===== config.mk =====
export PLATFORM = ihp-sg13g2
export DESIGN_NAME = prefetch_unit
export DESIGN_NICKNAME = d
export VERILOG_FILES = /design/src/rtl/cpu_common_pkg.sv /design/src/rtl/prefetch_fifo.sv /design/src/rtl/prefetch_unit.sv
export SDC_FILE = /design/constraint.sdc
export NUM_CORES = 1
export LEC_CHECK = 0
export ABC_AREA = 1
export ABC_CLOCK_PERIOD_IN_PS = 2100
export BUFFER_PORTS_ARGS = -buffer_cell sg13g2_buf_2
export CAP_MARGIN = 10
export CORE_MARGIN = 25
export CORE_UTILIZATION = 30
export DETAILED_ROUTE_END_ITERATION = 16
export SLEW_MARGIN = 20
export SYNTH_ARGS = -nofsm -noshare
export SYNTH_HDL_FRONTEND = slang
export SYNTH_SLANG_ARGS = --single-unit

===== constraint.sdc =====
create_clock -name clk -period 2.1 [get_ports clk]
set_input_delay 0.315 -clock clk [delete_from_list [all_inputs] [get_ports clk]]
set_output_delay 0.315 -clock clk [all_outputs]
set_load 0.01 [all_outputs]

===== src/rtl/cpu_common_pkg.sv =====
// cpu_common: shared prefetch state and queue entry types
package cpu_common;
  localparam int PC_MAX_W = 16;
  typedef enum logic [1:0] {ALIGNED, PRIME, UNALIGNED} prefetch_state_t;
  typedef struct packed {
    logic [15:0]         inst;
    logic [PC_MAX_W-1:0] pc;
  } prefetch_entry_t;
endpackage


===== src/rtl/prefetch_fifo.sv =====
// prefetch_fifo: DEPTH-entry circular instruction queue with single-cycle flush
module prefetch_fifo
  import cpu_common::*;
#(
  parameter int DEPTH = 2,
  parameter int CW = $clog2(DEPTH + 1)
) (
  input  logic            clk,
  input  logic            rst_async,
  input  logic            push,
  input  logic            pop,
  input  logic            flush,
  input  prefetch_entry_t din,
  output logic [CW-1:0]   count,
  output logic            valid,
  output prefetch_entry_t head
);
  localparam int AW = $clog2(DEPTH);
  prefetch_entry_t mem [DEPTH];
  logic [AW-1:0] rd_ptr, wr_ptr;
  logic do_push, do_pop;
  assign valid = count != '0;
  assign do_push = push & !flush;
  assign do_pop = pop & valid & !flush;
  assign head = valid ? mem[rd_ptr] : '0;
  // pointers and occupancy; flush empties the queue at once
  always_ff @(posedge clk or posedge rst_async)
    if (rst_async) begin
      rd_ptr <= '0;
      wr_ptr <= '0;
      count <= '0;
    end else if (flush) begin
      rd_ptr <= '0;
      wr_ptr <= '0;
      count <= '0;
    end else begin
      if (do_push) wr_ptr <= wr_ptr + AW'(1);
      if (do_pop) rd_ptr <= rd_ptr + AW'(1);
      count <= count + CW'(do_push) - CW'(do_pop);
    end
  // storage needs no reset: entries are only read while counted valid
  always_ff @(posedge clk)
    if (do_push) mem[wr_ptr] <= din;
endmodule


===== src/rtl/prefetch_unit.sv =====
// prefetch_unit: sequential instruction prefetch with redirect; PREFETCH_UNALIGNED_EN adds odd-PC byte stitching
module prefetch_unit
  import cpu_common::*;
#(
  parameter int PC_W = 14,
  parameter int DEPTH = 2,
  parameter logic [PC_W-1:0] RESET_PC = '0
) (
  input  logic            clk,
  input  logic            rst_async,
  input  logic            fetch_en,
  input  logic            redirect_valid,
  input  logic [PC_W-1:0] redirect_pc,
  output logic            inst_valid,
  input  logic            inst_ready,
  output logic [15:0]     inst,
  output logic [PC_W-1:0] inst_pc,
  output logic            mem_inst_rd,
  output logic [PC_W-2:0] mem_inst_addr,
  input  logic [15:0]     mem_instr
);
  localparam int CW = $clog2(DEPTH + 1);
  localparam logic [CW:0] DEPTH_C = (CW + 1)'(DEPTH);
  logic [PC_W-2:0] faddr;
  logic [PC_W-1:0] epc, tgt;
  logic inflight, push, pop, q_valid, issue, unused_pc;
  logic [CW-1:0] count;
  prefetch_entry_t din, head;
`ifdef PREFETCH_UNALIGNED_EN
  localparam logic [PC_W-1:0] START_PC = RESET_PC;
  prefetch_state_t state, state_n;
  logic [7:0] leftover;
  assign tgt = redirect_pc;
  assign push = inflight & !redirect_valid & (state != PRIME);
  assign din = '{inst: state == UNALIGNED ? {leftover, mem_instr[15:8]} : mem_instr, pc: PC_MAX_W'(epc)};
  assign unused_pc = ^head.pc;
  // priming word only seeds the leftover byte, then every word completes one instruction
  always_comb
    state_n = redirect_valid ? (tgt[0] ? PRIME : ALIGNED) : (inflight && state == PRIME) ? UNALIGNED : state;
  // alignment state and the byte carried across word boundaries
  always_ff @(posedge clk or posedge rst_async)
    if (rst_async) begin
      state <= START_PC[0] ? PRIME : ALIGNED;
      leftover <= '0;
    end else begin
      state <= state_n;
      if (inflight && !redirect_valid && state != ALIGNED) leftover <= mem_instr[7:0];
    end
`else
  localparam logic [PC_W-1:0] START_PC = {RESET_PC[PC_W-1:1], 1'b0};
  assign tgt = {redirect_pc[PC_W-1:1], 1'b0};
  assign push = inflight & !redirect_valid;
  assign din = '{inst: mem_instr, pc: PC_MAX_W'(epc)};
  assign unused_pc = redirect_pc[0] ^ (^head.pc);
`endif
  assign pop = q_valid & inst_ready & !redirect_valid;
  assign issue = fetch_en & !redirect_valid &
    ((CW + 1)'(count) + (CW + 1)'(inflight) < DEPTH_C + (CW + 1)'(pop));
  assign mem_inst_rd = issue & !rst_async;
  assign mem_inst_addr = mem_inst_rd ? faddr : '0;
  assign inst_valid = q_valid;
  assign inst = head.inst;
  assign inst_pc = head.pc[PC_W-1:0];
  // fetch word address, PC of next enqueued instruction, and in-flight read; redirect wins
  always_ff @(posedge clk or posedge rst_async)
    if (rst_async) begin
      faddr <= START_PC[PC_W-1:1];
      epc <= START_PC;
      inflight <= 1'b0;
    end else if (redirect_valid) begin
      faddr <= tgt[PC_W-1:1];
      epc <= tgt;
      inflight <= 1'b0;
    end else begin
      inflight <= issue;
      if (issue) faddr <= faddr + (PC_W - 1)'(1);
      if (push) epc <= epc + PC_W'(2);
    end
  prefetch_fifo #(.DEPTH(DEPTH)) u_fifo (
    .clk(clk),
    .rst_async(rst_async),
    .push(push),
    .pop(pop),
    .flush(redirect_valid),
    .din(din),
    .count(count),
    .valid(q_valid),
    .head(head)
  );
endmodule


After elaboration in Yosys (flattened, before gate mapping)
Memory sizes are Yosys's and may differ from the RTL's. Cells that the tools add are included.

Reduce and logical (&&, ||, !) cells: 7. $add $sub $neg: 8. Bitwise operators: 9. Mux-type cells: 14. $lt $le $gt $ge: 1.

Operators by type and width (number): $mux W13 (3); $mux W32 (1); $mux W14 (2); $add A14 B2 Y14 const B (1); $add A13 B1 Y13 const B (1); $reduce_bool A2 Y1 (5); $and A1 B1 Y1 (9); $mux W1 (7); $add A2 B1 Y3 (1); $add A2 B1 Y3 const A (1); $lt A3 B3 Y1 (1); $add A1 B1 Y1 const B (2); $add A2 B1 Y2 (1); $logic_not A1 Y1 (2); $mux W2 (1); $sub A2 B1 Y2 (1).

Memories: 1. Output and inout port bits: 45. Input bits: 35. Bits in writable memories: 60. Logic and storage cells: 46. Register bits after elaboration: 32.

Memory list: u_fifo.mem (depth 2, bits a word 30, rd ports 1, clocked after memory_dff 0, wr ports 1, RTL line prefetch_fifo.sv:19) `prefetch_entry_t mem [DEPTH];`.

Logic depth before layout (Yosys ltp)
Depth after elaboration: 8. Gate-level depth with buffers: 11. Depth with buffers taken out: 10.

Cells and area by module
From an unflattened synthesis, not the netlist that was laid out.

Cells, all modules: 584. Area total of the unflattened synthesis: 8797.7 µm².

By module, submodules not included: prefetch_fifo (seq. area each 3331.2 µm², area an instance 5945.8 µm², times used 1, cells each 381); prefetch_unit (seq. area each 1322.7 µm², area an instance 2851.9 µm², times used 1, cells each 203).

Least setup slack after synthesis
Ideal clock, no wire load.

Kind: in2out. From: input port redirect_valid. To: output port mem_inst_addr[0]. Buffers on the path: 2. Required time: 1.785 ns. Setup slack: 0.499 ns. Arrival time: 1.286 ns. Stages on the path: 11. Path through: buf_4 > inv_2 > nand4_1 > nand2_1 > nand3_1 > nor2_1 > inv_2 > nor2_1 > inv_2 > buf_2 > nor2_1.

Word-level cells in the longest chain between the ends: 7. Elaborated cells between the ends (all ways): 8. Classes of those cells: add/sub (1); order compare (1); mux (1); bitwise (4); reduce/logical (1).

Ends and longest elaborated chain: start, declared (RTL line prefetch_unit.sv:12) `input logic redirect_valid,`; $logic_not A1 Y1 * (RTL line prefetch_unit.sv:56, prefetch_unit.sv:57); $and A1 B1 Y1 (RTL line prefetch_unit.sv:56) `assign pop = q_valid & inst_ready & !redirect_valid;`; $add A2 B1 Y3 (RTL line prefetch_unit.sv:58) `((CW + 1)'(count) + (CW + 1)'(inflight) < DEPTH_C + (CW + 1)'(pop));`; $lt A3 B3 Y1 (RTL line prefetch_unit.sv:58); $and A1 B1 Y1 * (RTL line prefetch_unit.sv:57) `assign issue = fetch_en & !redirect_valid &`; $and A1 B1 Y1 * (RTL line prefetch_unit.sv:59) `assign mem_inst_rd = issue & !rst_async;`; via mem_inst_rd (RTL line prefetch_unit.sv:18) `output logic mem_inst_rd,`; $mux W13 * (RTL line prefetch_unit.sv:60) `assign mem_inst_addr = mem_inst_rd ? faddr : '0;`; end, declared (RTL line prefetch_unit.sv:19) `output logic [PC_W-2:0] mem_inst_addr,`.

The timed path passes the listed nets; every way through them passes the cells marked *.

Worst setup path after layout
From: register u_fifo.count[1]. To: output port mem_inst_addr[7].

Word-level cells in the longest chain between the ends: 8. Elaborated cells between the ends (all ways): 9. Classes of those cells: add/sub (2); order compare (1); mux (1); bitwise (4); reduce/logical (1).

Ends and longest elaborated chain: start, declared (RTL line prefetch_fifo.sv:14) `output logic [CW-1:0] count,`; start signal, assigned (RTL line prefetch_fifo.sv:39) `count <= count + CW'(do_push) - CW'(do_pop);`; $reduce_bool A2 Y1 (RTL line prefetch_fifo.sv:22) `assign valid = count != '0;`; $and A1 B1 Y1 (2 in series) (RTL line prefetch_unit.sv:56); $add A2 B1 Y3 (RTL line prefetch_unit.sv:58); $lt A3 B3 Y1 * (RTL line prefetch_unit.sv:58); $and A1 B1 Y1 * (RTL line prefetch_unit.sv:57); $and A1 B1 Y1 * (RTL line prefetch_unit.sv:59); $mux W13 * (RTL line prefetch_unit.sv:60).

Mark *: on every way between the ends. The rest lies on a longest branch, timed or not.

==> impl_metrics.py <==
metrics = {
    "critical_path": {
        "crit_path_end": "mem_inst_addr[7]",
        "reg2reg_to": "faddr[12]",
        "r2r-start": "faddr[0]",
        "reg2reg_slack_ps": 670,
        "critPathCaptureType": "output port",
        "required_ps": 1780,
        "r2r_cells": 8,
        "startpoint": "u_fifo.count[1]",
        "worstPathMaxFanout": 8,
        "crit_type": "reg -> out",
        "crit_arrival_ps": 1540,
        "cp-start-kind": "flop",
    },
    "hold_path": {
        "hp-class": "in -> reg",
    },
    "route": {
        "drc": 0,
        "routedWlPerCell_um": 20.8,
        "routed_wl_mm": 14.9,
        "first_pass_iters": 4,
        "wl_metal4_um": 60,
        "viasPerCell": 5.15,
        "drtIter0Drc": 129,
        "wl_metal2_mm": 7.64,
        "routed-via-count": 3693,
        "drtAntennaViolNets": 0,
        "route.metal3.wl_mm": 7.21,
    },
    "final_layout": {
        "drive_gt1_share_pct": 14.2,
        "antenna_cells": 0,
        "final_area_sq_mm": 0.00998,
        "final_cell_mix": "nand2_1, o21ai_1, inv_1",
        "final_nets": 747,
        "fillers": 1690,
        "final_common_cell": "nand2_1",
        "area_growth_pct": 24.4,
        "final_core_util_pct": 38.7,
    },
    "global_route": {
        "grt_max_degree": 17,
        "globalRoute.totalOverflow": 0,
        "grt_antenna_before_repair": 0,
        "grt_pass1_wl_mm": 22.6,
        "grt_pass1_vias": 3762,
        "groute.usage.overall_pct": 4.39,
    },
    "clock_tree": {
        "htreeDepth": 4,
        "clk_path_buf_depth": 2,
        "clk_latency_ps": 300,
        "cts.clk_slew.worst_paths_ps": 30,
        "cts-root-buf": "buf_8",
        "postCtsSetupRepairBufs": 0,
        "cts_made_buffers": 17,
        "hold_buffers": 0,
        "cts_sinks": 89,
        "cts_tree": "done",
        "ctsResizeCount": 0,
    },
    "placed_design": {
        "dp_hpwl_mm": 11.9,
        "postPlaceCellArea_sq_mm": 0.00920,
        "place_ws_ps": 270,
        "portBuffers": 77,
        "gp_congestion": 0.531,
    },
    "floorplan": {
        "num_rows": 42,
        "dieHeight_um": 214,
        "dieArea_sq_mm": 0.0456,
        "tap_cells": 0,
        "ioPinCount": 80,
        "die_w_um": 214,
        "start_util_pct": 31.1,
        "coreArea_sq_mm": 0.0258,
    },
    "sta": {
        "rsz0062_at_grt": "false",
        "drv_fanout": 1,
        "setup_tns_ps": 0,
        "hold_viol_final": 0,
        "finClkSkew_ps": 2.66,
        "fin_ws_ps": 249,
        "worst_pin_slew_ps": 264,
        "setup_violations": 0,
        "period_share_pct": 88.1,
        "fmax_ghz": 0.540,
        "relSlewSlack_pct": 89.5,
        "layout_min_cycle_time_ps": 1850,
        "final_max_slew_viol_count": 0,
    },
    "outcome": {
        "violations": "max-fanout violations",
        "outcome": "finished, violations left",
    },
    "yosys": {
        "synthCells": 546,
        "ys.flop_type": "dfrbpq_1",
        "synthesis.area_sq_mm": 0.00803,
        "synth.area.top_cells": "dfrbpq_1, o21ai_1, nand2_1",
        "yosysTopAreaCell": "dfrbpq_1",
        "yosysWarnings": 1,
        "ys_seq_elements": 89,
        "synth_cell_types": 24,
        "synth-seq-area-share_pct": 54.3,
        "avgSynthCellArea_sq_um": 14.7,
        "yosys.area.top_type_share_pct": 54.3,
    },
    "power_and_ir_drop": {
        "p_leak_uw": 1.03,
        "power_uw": 4970,
        "peakVddDrop_v": 0.0101,
        "p_per_area_mw_per_mm2": 498,
    },
    "run": {
        "maxCapViolCount": 0,
    },
}
==> worst min-delay path by stage <==
stage	end	from	depth (start not counted)	slack [ps]
finish	epc[5]	redirect_pc[5]	3	200
CTS	epc[5]	redirect_pc[5]	3	180
floorplan	u_fifo.mem[1][10]	u_fifo.mem[1][10]	2	270
global placement	u_fifo.mem[1][19]	u_fifo.mem[1][19]	2	280
detailed placement	u_fifo.mem[1][19]	u_fifo.mem[1][19]	2	280
global route	epc[5]	redirect_pc[5]	3	190
==> sequential cells by signal, summed over array words and instances (netlist names) <==
register       count
u_fifo.rd_ptr      1
u_fifo.mem        58
u_fifo.count       2
faddr             13
epc               13
u_fifo.wr_ptr      1
inflight           1
==> per-layer routing <==
| layer | vias to the layer above | global-route usage (%) | part of all wire (%) |
|---|---|---|---|
| Metal4 | 2 | 0 | 0.40 |
| Metal5 | - | 0 | 0.074 |
| Metal1 | 2113 | - | - |
| Metal2 | 1549 | 9.75 | 51 |
| Metal3 | 29 | 7.97 | 48 |
==> through the flow <==
step	hold WS, ps	std cells
2_1_floorplan	268	603
3_3_place_gp	277	693
3_5_place_dp	281	693
4_1_cts	181	717
5_1_grt	188	717
6_report	200	717
==> logic make-up (layout without fill, tap and decap cells) <==
| logic type | Yosys count | after routing | share of synthesized area (%) |
|---|---|---|---|
| AO/OA/AOI/OAI | 154 | 154 | 17.7 |
| XOR/XNOR | 7 | 7 | 1.27 |
| AND/OR/NAND/NOR | 174 | 174 | 17.2 |
| other | 2 | 59 | 0.181 |
| flip-flops | 89 | 89 | 54.3 |
| buffers and inverters | 120 | 234 | 9.38 |
==> critical path, stage by stage, from the launching register on <==
cell,delay [ps]
dfrbpq_1,210
nand4_1,160
nand2_1,90
nand3_1,80
nor2_1,120
inv_2,90
nor2_1,110
inv_2,70
buf_1,140
nor2_1,80
buf_2,100
==> power breakdown <==
| part | internal (uW) | switching (uW) |
|---|---|---|
| clock network | 1150 | 527 |
| logic | 185 | 274 |
| registers | 2720 | 118 |
| total | 4050 | 918 |
==> cell usage after synthesis, types with 3 or more instances <==
cell and n:
nand2_1 108, o21ai_1 104, dfrbpq_1 89, inv_1 84, a21oi_1 40, nand3_1 30
buf_1 28, nor2_1 21, a22oi_1 9, xnor2_1 7, inv_2 3, nand4_1 3
nor2b_1 3, nor3_2 3
==> cell type report <==
class	instances	area [sq um]	share of cell area, %
clock inverters	7	38.1	0.382
tie cells	59	428	4.29
multi-input cells	335	2900	29.0
clock buffers	17	749	7.50
flip-flops and latches	89	4360	43.7
repair buffers	123	1030	10.3
inverters	87	479	4.80
(Power assumes the default switching activity.)
